<file path="src/rtl/div_rr_sched.sv">
// div_rr_sched
//   Iterative restoring divider (one quotient bit per clock) shared by two
//   requesters through a round-robin arbiter. Returns quotient, remainder and a
//   divide-by-zero flag, all registered and held until the next done pulse.
//
// Ports
//   clk, rst        clock (rising edge), synchronous active-high reset
//   req0/a0/b0      requester 0: request, dividend, divisor (held until gnt0)
//   req1/a1/b1      requester 1: request, dividend, divisor (held until gnt1)
//   gnt0/gnt1       combinational accept strobes, only ever asserted in IDLE
//   busy            high while a divide is in RUN or DONE
//   done            one-cycle pulse, results valid
//   done_id         requester that owns the current results
//   quotient        registered quotient
//   remainder       registered remainder
//   div_zero        registered, set when the divisor was zero
module div_rr_sched #(
  parameter int unsigned WIDTH = 4
) (
  input  logic             clk,
  input  logic             rst,
  input  logic             req0,
  input  logic [WIDTH-1:0] a0,
  input  logic [WIDTH-1:0] b0,
  input  logic             req1,
  input  logic [WIDTH-1:0] a1,
  input  logic [WIDTH-1:0] b1,
  output logic             gnt0,
  output logic             gnt1,
  output logic             busy,
  output logic             done,
  output logic             done_id,
  output logic [WIDTH-1:0] quotient,
  output logic [WIDTH-1:0] remainder,
  output logic             div_zero
);

  localparam int unsigned    CW   = $clog2(WIDTH);
  localparam logic [CW-1:0]  LAST = CW'(WIDTH - 1);

  typedef enum logic [1:0] {
    S_IDLE,
    S_RUN,
    S_DONE
  } state_t;

  state_t            r_state;
  state_t            w_state_nxt;

  // Working registers of the divide in progress
  logic [WIDTH-1:0]  r_a;        // dividend shifting out, quotient shifting in
  logic [WIDTH-1:0]  r_b;        // divisor
  logic [WIDTH-1:0]  r_p;        // partial remainder
  logic [CW-1:0]     r_cnt;      // step counter
  logic              r_id;       // owner of the divide in progress
  logic              r_last;     // last requester granted

  // Result registers
  logic [WIDTH-1:0]  r_quotient;
  logic [WIDTH-1:0]  r_remainder;
  logic              r_div_zero;
  logic              r_done_id;

  // Arbitration
  logic              w_any;
  logic              w_gid;
  logic [WIDTH-1:0]  w_sel_a;
  logic [WIDTH-1:0]  w_sel_b;
  logic              w_b_zero;

  // One restoring step
  logic [WIDTH:0]    w_p_sh;
  logic [WIDTH:0]    w_t;
  logic [WIDTH-1:0]  w_p_nxt;
  logic [WIDTH-1:0]  w_a_sh;
  logic              w_last_step;

  // -------------------------------------------------------------------------
  // Arbitration: a lone request wins; with both pending the requester that
  // was not granted last wins. r_last resets to 1 so req0 wins first.
  // -------------------------------------------------------------------------
  always_comb begin
    w_any    = req0 | req1;
    w_gid    = (req0 & req1) ? ~r_last : req1;
    w_sel_a  = w_gid ? a1 : a0;
    w_sel_b  = w_gid ? b1 : b0;
    w_b_zero = (w_sel_b == '0);
  end

  // -------------------------------------------------------------------------
  // Restoring step. The shifted partial remainder and the trial difference
  // are WIDTH+1 bits so a divisor with its MSB set cannot overflow. The
  // stored remainder is always below the divisor, so it is kept at WIDTH
  // bits; its top bit would be constant zero.
  // -------------------------------------------------------------------------
  always_comb begin
    w_p_sh      = {r_p, r_a[WIDTH-1]};
    w_t         = w_p_sh - {1'b0, r_b};
    w_p_nxt     = w_t[WIDTH] ? w_p_sh[WIDTH-1:0] : w_t[WIDTH-1:0];
    w_a_sh      = {r_a[WIDTH-2:0], ~w_t[WIDTH]};
    w_last_step = (r_cnt == LAST);
  end

  // -------------------------------------------------------------------------
  // FSM: state register
  // -------------------------------------------------------------------------
  always_ff @(posedge clk) begin
    if (rst) begin
      r_state <= S_IDLE;
    end else begin
      r_state <= w_state_nxt;
    end
  end

  // -------------------------------------------------------------------------
  // FSM: next state
  // -------------------------------------------------------------------------
  always_comb begin
    w_state_nxt = r_state;
    case (r_state)
      S_IDLE: begin
        if (w_any) begin
          w_state_nxt = w_b_zero ? S_DONE : S_RUN;
        end
      end
      S_RUN: begin
        if (w_last_step) begin
          w_state_nxt = S_DONE;
        end
      end
      S_DONE: begin
        w_state_nxt = S_IDLE;
      end
      default: begin
        w_state_nxt = S_IDLE;
      end
    endcase
  end

  // -------------------------------------------------------------------------
  // FSM: outputs. Grants are masked during the reset cycle.
  // -------------------------------------------------------------------------
  always_comb begin
    gnt0 = 1'b0;
    gnt1 = 1'b0;
    busy = 1'b0;
    done = 1'b0;
    case (r_state)
      S_IDLE: begin
        if (!rst && w_any) begin
          gnt0 = ~w_gid;
          gnt1 = w_gid;
        end
      end
      S_RUN: begin
        busy = 1'b1;
      end
      S_DONE: begin
        busy = 1'b1;
        done = 1'b1;
      end
      default: begin
        busy = 1'b0;
      end
    endcase
  end

  // -------------------------------------------------------------------------
  // Datapath. Results are loaded on the edge that enters DONE so they change
  // only together with the done pulse and are held until the next one.
  // -------------------------------------------------------------------------
  always_ff @(posedge clk) begin
    if (rst) begin
      r_a         <= '0;
      r_b         <= '0;
      r_p         <= '0;
      r_cnt       <= '0;
      r_id        <= 1'b0;
      r_last      <= 1'b1;
      r_quotient  <= '0;
      r_remainder <= '0;
      r_div_zero  <= 1'b0;
      r_done_id   <= 1'b0;
    end else begin
      case (r_state)
        S_IDLE: begin
          if (w_any) begin
            r_a    <= w_sel_a;
            r_b    <= w_sel_b;
            r_p    <= '0;
            r_cnt  <= '0;
            r_id   <= w_gid;
            r_last <= w_gid;
            if (w_b_zero) begin
              r_quotient  <= '1;
              r_remainder <= w_sel_a;
              r_div_zero  <= 1'b1;
              r_done_id   <= w_gid;
            end
          end
        end
        S_RUN: begin
          r_a   <= w_a_sh;
          r_p   <= w_p_nxt;
          r_cnt <= r_cnt + CW'(1);
          if (w_last_step) begin
            r_quotient  <= w_a_sh;
            r_remainder <= w_p_nxt;
            r_div_zero  <= 1'b0;
            r_done_id   <= r_id;
          end
        end
        default: begin
          r_cnt <= '0;
        end
      endcase
    end
  end

  assign quotient  = r_quotient;
  assign remainder = r_remainder;
  assign div_zero  = r_div_zero;
  assign done_id   = r_done_id;

endmodule

</file>
<file path="config.mk">
export PLATFORM = asap7
export DESIGN_NAME = div_rr_sched
export DESIGN_NICKNAME = d
export VERILOG_FILES = /design/src/rtl/div_rr_sched.sv
export SDC_FILE = /design/constraint.sdc
export NUM_CORES = 1
export LEC_CHECK = 0
export ABC_AREA = 1
export CORE_MARGIN = 1.5
export CORE_UTILIZATION = 30
export CORNER = BC
export DETAILED_ROUTE_END_ITERATION = 12
export DONT_BUFFER_PORTS = 1
export PLACE_DENSITY = 0.44
export SLEW_MARGIN = 10
export SYNTH_ARGS = -nofsm -noshare
export SYNTH_HDL_FRONTEND = slang
export SYNTH_SLANG_ARGS = --single-unit
</file>
<file path="constraint.sdc">
# times in ps, capacitances in fF
create_clock -name clk -period 290 [get_ports clk]
set_clock_uncertainty 5 [all_clocks]
set_input_delay 14.5 -clock clk [delete_from_list [all_inputs] [get_ports clk]]
set_output_delay 14.5 -clock clk [all_outputs]
set_load 2 [all_outputs]
</file>
* After elaboration in Yosys (flattened, before gate mapping)
Cells that the tools add are included.
** Storage, ports and cells
- Register bits after elaboration :: 28
- Bits of input ports :: 20
- Output and inout port bits :: 14
- Word-level logic and storage cells :: 70
** Operators by class
- Reductions and logical operators :: 10
- Add/sub/neg operators :: 2
- Bitwise gates (word level) :: 5
- Mux-type cells :: 36
- Equal/unequal tests :: 6
** Operator list (number)
- 2-to-1 mux 4 bit :: 11
- one-hot mux 4 bit (2 select lines) :: 4
- 2-to-1 mux 1 bit :: 13
- 2-to-1 mux 2 bit :: 4
- one-hot mux 2 bit (2 select lines) :: 2
- inequality test 2 bit (second input constant) :: 3
- AND reduction 2 bit :: 3
- subtractor 5 x 4 -> 5 bit :: 1
- equality test 2 bit (second input constant) :: 2
- zero test 4 bit :: 1
- one-hot mux 1 bit (2 select lines) :: 2
- AND reduction 4 bit :: 1
- NOT 1 bit :: 3
- adder 2 x 1 -> 2 bit (second input constant) :: 1
- equality test 2 x 1 -> 1 bit (second input constant) :: 1
- zero test 2 bit :: 1
- nonzero test 2 bit :: 1
- OR reduction 2 bit :: 1
- AND 1 bit :: 1
- logical AND 1 bit :: 1
- zero test 1 bit :: 1
- bitwise OR 1 bit :: 1

* Logic depth before layout (Yosys ltp)
Gate-level depths: netlist of the first run.
- Depth after elaboration :: 7
- Depth in mapped cells :: 13
- Mapped depth without buffers :: 13

* Worst setup path before layout of the first run
Ideal clock, no wire load.
- Path kind :: register to register
- Start :: register r_a[3]
- End :: register r_remainder[2], in the netlist remainder[2]
- Path slack :: 49.4 ps
- Clock period less this slack :: 240.6 ps
- Library setup time :: 15.2 ps
- Cell stages (with the launch flop) :: 14
- Required time :: 269.8 ps
- Buffers on the path :: 0
- Arrival :: 220.4 ps
- Cell sequence :: DFFHQNx1 > INVx1 > NOR2x1 > FAx1 > NOR2x1 > INVx1 > NAND2x1 > OAI21x1 > NAND2x1 > AOI21x1 > OAI21x1 > NAND2x1 > NOR2x2 > NOR2x2
** On the way
- Cells in the longest elaborated chain, start to end :: 4
** RTL lines
- start: declaration :: line 51 : logic [WIDTH-1:0] r_a;
- start signal: assignment :: line 188 : r_a <= w_sel_a;
- start signal: assignment :: line 203 : r_a <= w_a_sh;
- subtractor 5 x 4 -> 5 bit :: line 98 : w_t = w_p_sh - {1'b0, r_b};
- 2-to-1 mux 4 bit :: line 99 : w_p_nxt = w_t[WIDTH] ? w_p_sh[WIDTH-1:0] : w_t[WIDTH-1:0];
- 2-to-1 mux 4 bit :: line 206 : if (w_last_step) begin
- one-hot mux 4 bit (2 select lines) :: line 185 : case (r_state)
- end signal: assignment :: line 196 : r_remainder <= w_sel_a;
- end signal: assignment :: line 208 : r_remainder <= w_p_nxt;
- end: declaration :: line 60 : logic [WIDTH-1:0] r_remainder;
No other way between the ends. The select of a mux whose other input is x is not followed.
A chain may end at the register's enable or synchronous reset.

* Worst setup path after layout of the first run
- Start :: register r_last
- End :: register r_remainder[1], in the netlist remainder[1]
** On the way
- Cells in the longest elaborated chain, start to end :: 6
- Elaborated cells on any way between the ends :: 10
- Those cells by class :: eq/ne (1); mux (6); bitwise (1); reduce/logical (2)
** RTL lines
- start: declaration :: line 56 : logic r_last;
- start signal: assignment :: line 193 : r_last <= w_gid;
- NOT 1 bit * :: line 84 : w_gid = (req0 & req1) ? ~r_last : req1;
- 2-to-1 mux 1 bit * :: line 84
- 2-to-1 mux 4 bit, on equally long branches :: line 86, 85
- zero test 4 bit or 2-to-1 mux 4 bit (tied branches) :: line 87, 194
- inequality test 2 bit (no source line) or 2-to-1 mux 4 bit (tied branches)
- AND reduction 4 bit (no source line) or one-hot mux 4 bit (2 select lines) (tied branches)
Every way passes the cells marked *; elsewhere a longest branch is shown, timed or not. The select of a mux whose other input is x is not followed.

==> results of run 1 <==
## through the flow
| step | hold slack (ps) | setup WS [ps] | util |
|---|---|---|---|
| after floorplan | 24.2 | 49.4 | - |
| after global placement | 8.08 | 32.5 | 0.325 |
| after detailed placement | 8.11 | 31.9 | 0.325 |
| after CTS | 1.11 | 20.4 | 0.348 |
| after global routing | 2.27 | 5.16 | 0.348 |
| final | 1.92 | 19.9 | 0.348 |
## state kept, by name, indices dropped and copies added, names as in the netlist
signal	cells
div_zero	1
quotient	4
r_a	4
r_cnt	2
r_b	4
r_p	4
remainder	4
done_id	1
r_id	1
r_state	2
r_last	1
## final timing paths
path / end
max: remainder[1]
min: r_id
max reg2reg: remainder[1]
min reg2reg: r_a[0]
## worst register-to-register path, stage by stage, from the launching register on
cell and delay [ps]:
DFFHQNx1 47, INVx1 12, AOI21x1 33, NAND2x1 11
BUFx2 16, NAND2x1 10, NOR2x1 14, AOI21x1 23
NOR2x2 16, NAND2x2 37, NOR2x2 30, NOR2x2 8
## cell usage after synthesis (2+ instances only)
cell type	count	area share
OAI21x1	11	0.048
NOR2x1	19	0.062
OA21x2	14	0.054
OR2x2	6	0.020
AND3x1	2	0.0066
AO21x1	8	0.026
INVx1	36	0.059
DFFHQNx1	28	0.31
AND2x2	7	0.023
BUFx2	3	0.0082
FAx1	2	0.015
NAND2x2	7	0.038
INVx2	4	0.0087
NOR2x2	8	0.044
AOI21x1	21	0.092
NAND2x1	34	0.11
OA211x2	6	0.026
## final cells by class
type                       count  area, um^2
sequential                    28        8.16
fill                         447        56.2
inverter                      41        1.88
timing repair buffer          23        1.68
tap                           68        1.98
clock buffer                   3       0.219
clock inverter                 1      0.0729
multi-input combinational    150        16.0
## metal layers
metal  global-route usage  vias up  routed length [um]
M1                      -      737                   -
M2                  0.101      876                 229
M3                 0.0814       67                 221
M4                 0.0183       12                  49
M5                 0.0127        0                  15
M6                      0        0                   0
M7                      0        -                   0
## cell families (layout without fill, tap and decap cells)
family / after synthesis / after routing / synth area share
and+or+nand+nor: 84 / 84 / 0.316
AOI/OAI and AO/OA: 62 / 62 / 0.257
buffers and inverters: 46 / 68 / 0.0939
DFF: 28 / 28 / 0.306
adders and majority gates: 2 / 2 / 0.0153
xor gates and xnor gates: 2 / 2 / 0.0120
## report_power, final
part | internal, uW | switching (uW)
clock network | 16.5 | 49.0
registers | 195 | 18.7
logic | 118 | 192
## repair_timing
action	in CTS	in global routing
gates resized for setup	0	0
hold buffers	23	0
endpoints found under the hold margin	21	0
==> flow_summary.ini, run 1 <==
[critical_path]
worstSetupPathType = flip-flop to flip-flop
cp-startpoint = r_last
crit_cells = 11
cp_max_fo = 11
r2r-start = r_last
crit_slowest_cell = DFFHQNx1
reg2reg_slack_ps = 20
ff2ff_path_depth = 11
cp.arrival_ps = 296
slowest_delay_ps = 47
path_buf_inv = 2
cp-end-kind = flip-flop
cp_common_cell = NOR2x2
cp_top_family = simple AND/OR/NAND/NOR gates
cp-start-kind = flip-flop
crit_chain = INVx1 -> AOI21x1 -> NAND2x1 -> BUFx2 -> NAND2x1 -> NOR2x1 -> AOI21x1 -> NOR2x2 -> NAND2x2 -> NOR2x2 -> NOR2x2
cp.required_ps = 316

[cts]
cts_setup_buffers = 0
cts_max_level = 1
clock-sinks = 28
clk_pin_slew_worst_paths_ps = 38
cts-root-buf = BUFx2
cts_buffers = 3
cts_tree = done
clock_path_buffers = 2
clk-insertion-delay-late_ps = 40

[drt]
wl_um = 516
routedWlPerCell_um = 1.64
route.detailed.drc = 0
first_pass_iters = 2
via_per_inst = 5.39
vias = 1692
drtIter0Drc = 24
final_antenna_net_count = 0

[global_route]
overflow = 0
grt_usage = 0.0437
grt_pass1_wl_um = 864
grt_pass1_vias = 1731
grt_start_max_net_pins = 17

[yosys]
synth_cell_type_count = 25
seq_area_frac_synth = 0.306
syn_inst = 224
syn-mean-instance-area_um2 = 0.119
ys_ff_latch = 28
synth-main-ff-cell = DFFHQNx1
async_reset_ff_frac = 0
yosysWarnings = 1
syn-cell-area_um2 = 26.7
syn-num-nets = 246

[floorplan]
core-area_um2 = 86.3
pin_count = 34
die_w_um = 12.4
die_area_um2 = 155
rows = 34
start_util = 0.310
die_y_um = 12.4

[placed_design]
dp_hpwl_um = 421
port_buffers = 0
dp.cells = 287
placed_cell_area_um2 = 28.1
place.gp.congestion = 0.545

[sta]
setup_viol_count_final = 0
fin_tns_setup_ps = 0
rsz0062_at_grt = no
finalHoldViolCount = 0
fin_crit_ps = 270
max-slew-margin-rel = 0.690
slew_violations = 0
fin_crit_sh = 0.931
worst_pin_slew_ps = 99.3
fmax_mhz = 3700

[cells_and_area]
final_layout_size_suffix_gt1_frac = 0.341
nets = 269
antennaDiodeCount = 0
design_area_um2 = 30.0
areaGrowthSynthToFinish_pct = 12.5
most-common-layout-cells = INVx1 (36), NAND2x1 (34), DFFHQNx1 (28), BUFx2 (26), AOI21x1 (21)
finalNonFillerCells = 314
final_common_cell = INVx1

[hold_path]
hp-start = req1
min_delay_path_depth = 4
hp-class = primary input to flip-flop

[power_and_ir_drop]
p_total_uw = 590
p_leak_uw = 0.0176
power_density_nw_per_um2 = 19600
ir_drop_mv = 3.17

[flow_run]
drv_cap = 0

[run_status]
status = complete, no violations
No activity file was read; power rests on OpenSTA's default activity.
==> run 2, diff against run 1 <==
==> constraint.sdc (replaced) <==
# times in ps, capacitances in fF
create_clock -name clk -period 285 [get_ports clk]
set_clock_uncertainty 5 [all_clocks]
set_input_delay 14.25 -clock clk [delete_from_list [all_inputs] [get_ports clk]]
set_output_delay 14.25 -clock clk [all_outputs]
set_load 2 [all_outputs]
==> flow_summary.ini, run 2 (synthesis results as in run 1) <==
[floorplan]
die_area_um2 = 155
die_w_um = 12.4
core-area_um2 = 86.3
die_y_um = 12.4
start_util = 0.310
pin_count = 34
rows = 34

[sta]
fin_crit_sh = 0.908
finalHoldViolCount = 0
fin_crit_ps = 259
setup_viol_count_final = 0
slew_violations = 0
rsz0062_at_grt = no
worst_pin_slew_ps = 99.9
setup_slack_ps = 26.2
fmax_mhz = 3860
hold_ws_ps = 1.13
fin_tns_setup_ps = 0
max-slew-margin-rel = 0.688

[flow_run]
drv_cap = 0

[drt]
routedWlPerCell_um = 1.62
drtIter0Drc = 33
route.detailed.drc = 0
via_per_inst = 5.41
first_pass_iters = 3
wl_um = 511
vias = 1709
final_antenna_net_count = 0

[cells_and_area]
final_layout_size_suffix_gt1_frac = 0.347
nets = 271
most-common-layout-cells = INVx1 (36), NAND2x1 (34), DFFHQNx1 (28), BUFx2 (26), AOI21x1 (21)
final_common_cell = INVx1
areaGrowthSynthToFinish_pct = 13.1
fill_cells = 436
antennaDiodeCount = 0
design_area_um2 = 30.2

[critical_path]
cp-end-kind = flip-flop
cp.arrival_ps = 285
crit_chain = INVx1 -> AOI21x1 -> NAND2x1 -> BUFx2 -> NAND2x1 -> NOR2x1 -> AOI21x1 -> NOR2x2 -> NAND2x2 -> NOR2x2 -> NOR2x2
cp-start-kind = flip-flop
cp.required_ps = 311
slowest_delay_ps = 48
worstSetupPathType = flip-flop to flip-flop
path_buf_inv = 2
crit_slowest_cell = DFFHQNx1
cp_max_fo = 11
cp_common_cell = NOR2x2
cp_top_family = simple AND/OR/NAND/NOR gates

[hold_path]
hp-class = primary input to flip-flop

[power_and_ir_drop]
ir_drop_mv = 2.88
p_total_uw = 603
power_density_nw_per_um2 = 20000
p_leak_uw = 0.0177

[cts]
cts-root-buf = BUFx2
clk_pin_slew_worst_paths_ps = 40
clock_path_buffers = 2
cts_max_level = 1
cts_resized = 0
clk-insertion-delay-late_ps = 41
clock-sinks = 28
cts_tree = done
cts_buffers = 3

[placed_design]
pre_cts_slack_ps = 32.2
dp_hpwl_um = 415
placed_cell_area_um2 = 28.2
place.gp.congestion = 0.529
port_buffers = 0

[global_route]
grt_start_max_net_pins = 17
grt_pass1_wl_um = 839
grt_usage = 0.0429
grt_pass1_vias = 1672
overflow = 0

[run_status]
status = complete, no violations
-- run 2: cell count changes in the layout (fill, tap and decap cells not counted) --
cell,previous run,this run
BUFx3,0,2
-- run 2: repair_timing --
item / CTS / global route
setup buffers: 0 / 0
hold buffers: 23 / 0
endpoints found under the hold margin: 21 / 0
endpoints found under the setup margin: 0 / 0
-- run 2: path summary, 6_finish.rpt --
kind / cells after the start / endpoint / startpoint / slack, ps
hold reg to reg: 1 / r_a[0] / r_a[0] / 43
setup reg to reg: 11 / remainder[3] / r_last / 26
setup / recovery: 11 / remainder[3] / r_last / 26
hold / removal: 4 / r_a[0] / a1[0] / 1
-- run 2: cell type report --
type / instances / area (um^2) / area share
timing repair buffer: 25 / 1.85 / 0.0613
tap: 68 / 1.98 / 0.0657
clock buffer: 3 / 0.219 / 0.00724
inverter: 41 / 1.88 / 0.0623
clock inverter: 1 / 0.0729 / 0.00241
sequential: 28 / 8.16 / 0.270
multi-input combinational: 150 / 16.0 / 0.531
-- run 2: through the flow --
| step | instances | util |
|---|---|---|
| detailed placement | 289 | 0.327 |
| global placement | 289 | 0.327 |
| floorplan | 224 | - |
| finish | 316 | 0.350 |
| global route | 316 | 0.350 |
| CTS | 316 | 0.350 |
-- run 2: worst reg2reg max path: cells and delay by family, from the launching register on --
kind,cells,stage delay (ps)
AOI/OAI and AO/OA,2,50
and+or+nand+nor,7,119
DFF,1,48
buffers and inverters,2,28
-- run 2: power breakdown --
part	internal (uW)	switching (uW)	leakage [uW]	total, uW
Sequential	199	19.2	0.00451	218
Clock	16.8	50.6	0.000179	67.4
Combinational	123	195	0.0131	318
Total	338	265	0.0177	603
-- run 2: per-layer routing --
metal / up-vias / global-route usage / wire [um] / share of wire
M1: 741 / - / - / -
M2: 900 / 0.101 / 234 / 0.46
M3: 57 / 0.0804 / 227 / 0.44
M4: 11 / 0.0144 / 36 / 0.070
M5: 0 / 0.0132 / 13 / 0.025
M6: 0 / 0 / 0 / 0
M7: - / 0 / 0 / 0
==> run 3, diff against run 2 <==
--- a/config.mk
+++ b/config.mk
@@ -7,11 +7,13 @@
 export LEC_CHECK = 0
 export ABC_AREA = 1
 export CORE_MARGIN = 1.5
-export CORE_UTILIZATION = 30
+export CORE_UTILIZATION = 25
 export CORNER = BC
+export CTS_CLUSTER_SIZE = 30
 export DETAILED_ROUTE_END_ITERATION = 12
 export DONT_BUFFER_PORTS = 1
-export PLACE_DENSITY = 0.44
+export PLACE_DENSITY = 0.39
+export REMOVE_ABC_BUFFERS = 1
 export SLEW_MARGIN = 10
 export SYNTH_ARGS = -nofsm -noshare
 export SYNTH_HDL_FRONTEND = slang
==> flow_summary.ini, run 3 (synthesis results as in run 1) <==
[run_status]
status = complete, no violations

[sta]
fin_crit_sh = 0.897
fmax_mhz = 3910
finalHoldViolCount = 0
fin_tns_setup_ps = 0
worst_pin_slew_ps = 103
fin_crit_ps = 256
slew_violations = 0
setup_viol_count_final = 0
rsz0062_at_grt = no
max-slew-margin-rel = 0.679

[floorplan]
rows = 37
die_w_um = 13.3
die_y_um = 13.3
pin_count = 34
core-area_um2 = 103
start_util = 0.259
die_area_um2 = 178

[drt]
vias = 1722
via_per_inst = 5.31
drtIter0Drc = 25
final_antenna_net_count = 0
wl_um = 578
route.detailed.drc = 0
first_pass_iters = 3
routedWlPerCell_um = 1.78

[cells_and_area]
final_common_cell = INVx1
nets = 273
final_layout_size_suffix_gt1_frac = 0.352
finalNonFillerCells = 324
antennaDiodeCount = 0
design_area_um2 = 30.5
most-common-layout-cells = INVx1 (36), NAND2x1 (34), DFFHQNx1 (28), BUFx2 (26), AOI21x1 (21)
areaGrowthSynthToFinish_pct = 14.4

[placed_design]
port_buffers = 0
dp_hpwl_um = 459
placed_cell_area_um2 = 28.6
place.gp.congestion = 0.516
dp.cells = 297

[flow_run]
drv_cap = 0

[critical_path]
crit_chain = INVx1 -> NOR2x1 -> FAx1 -> NOR2x1 -> INVx1 -> NAND2x1 -> OAI21x1 -> NAND2x1 -> AOI21x1 -> OAI21x1 -> NAND2x1 -> NOR2x2 -> NOR2x2
crit_slowest_cell = DFFHQNx1
path_buf_inv = 2
cp-start-kind = flip-flop
cp_max_fo = 5
cp.arrival_ps = 282
worstSetupPathType = flip-flop to flip-flop
cp.required_ps = 312
cp-end-kind = flip-flop
cp_top_family = simple AND/OR/NAND/NOR gates
cp_common_cell = NAND2x1
slowest_delay_ps = 50

[global_route]
grt_pass1_vias = 1724
grt_pass1_wl_um = 905
overflow = 0
grt_usage = 0.0403
grt_start_max_net_pins = 17

[cts]
clock-sinks = 28
cts_setup_buffers = 0
clk_pin_slew_worst_paths_ps = 39
clock_path_buffers = 2
clk-insertion-delay-late_ps = 41
cts-root-buf = BUFx2
cts_tree = done
cts_max_level = 1
cts_buffers = 3

[hold_path]
hp-class = primary input to flip-flop

[power_and_ir_drop]
ir_drop_mv = 3.58
p_total_uw = 610
p_leak_uw = 0.0179
power_density_nw_per_um2 = 20000
==> run 3: final timing paths <==
kind                              from      endpoint  slack [ps]  cells after the start
worst min register to register  r_a[0]        r_a[0]          43                      1
worst max register to register  r_a[3]  remainder[2]          29                     13
worst max-delay path            r_a[3]  remainder[2]          29                     13
worst min-delay path             b0[0]        r_b[0]           1                      4
==> run 3: power by group <==
part | total, uW | leakage, uW | internal [uW] | switching (uW)
Combinational | 324 | 0.0132 | 125 | 199
Sequential | 218 | 0.00451 | 199 | 19.3
Clock | 67.9 | 0.000179 | 16.8 | 51.1
==> run 3: repair_timing <==
action	4_1_cts	5_1_grt
setup endpoints to repair	0	0
hold buffers	23	0
gates resized for setup	0	0
endpoints found under the hold margin	21	0
==> run 3: routing by layer <==
layer  vias up  GRT usage  wire, um
M1         745          -         -
M2         916     0.0964       266
M3          47     0.0757       257
M4          14     0.0122        35
M5           0     0.0121        19
M6           0          0         0
M7           -          0         0
==> run 3: area by class of cell <==
cell class                      count  area (um^2)
Inverter                           41         1.88
Sequential cell                    28         8.16
Clock inverter                      1       0.0729
Multi-Input combinational cell    150         16.0
Clock buffer                        3        0.219
Tap cell                           74         2.16
Fill cell                         536         72.5
Timing Repair Buffer               27         2.03
==> run 3: worst reg2reg max path: stages (launching register included) <==
cell and delay [ps]:
DFFHQNx1 50, INVx1 14, NOR2x1 12, FAx1 33, NOR2x1 21, INVx1 11
NAND2x1 8, OAI21x1 13, NAND2x1 20, AOI21x1 15, OAI21x1 12, NAND2x1 16
NOR2x2 11, NOR2x2 7
==> run 3: stage by stage <==
stage	setup slack [ps]	util	hold slack (ps)
6_report	29.4	0.296	0.972
5_1_grt	10.9	0.296	0.182
4_1_cts	27.2	0.296	0.469
3_5_place_dp	30.8	0.277	8.53
3_3_place_gp	31.9	0.277	8.29
2_1_floorplan	43.0	-	3.98
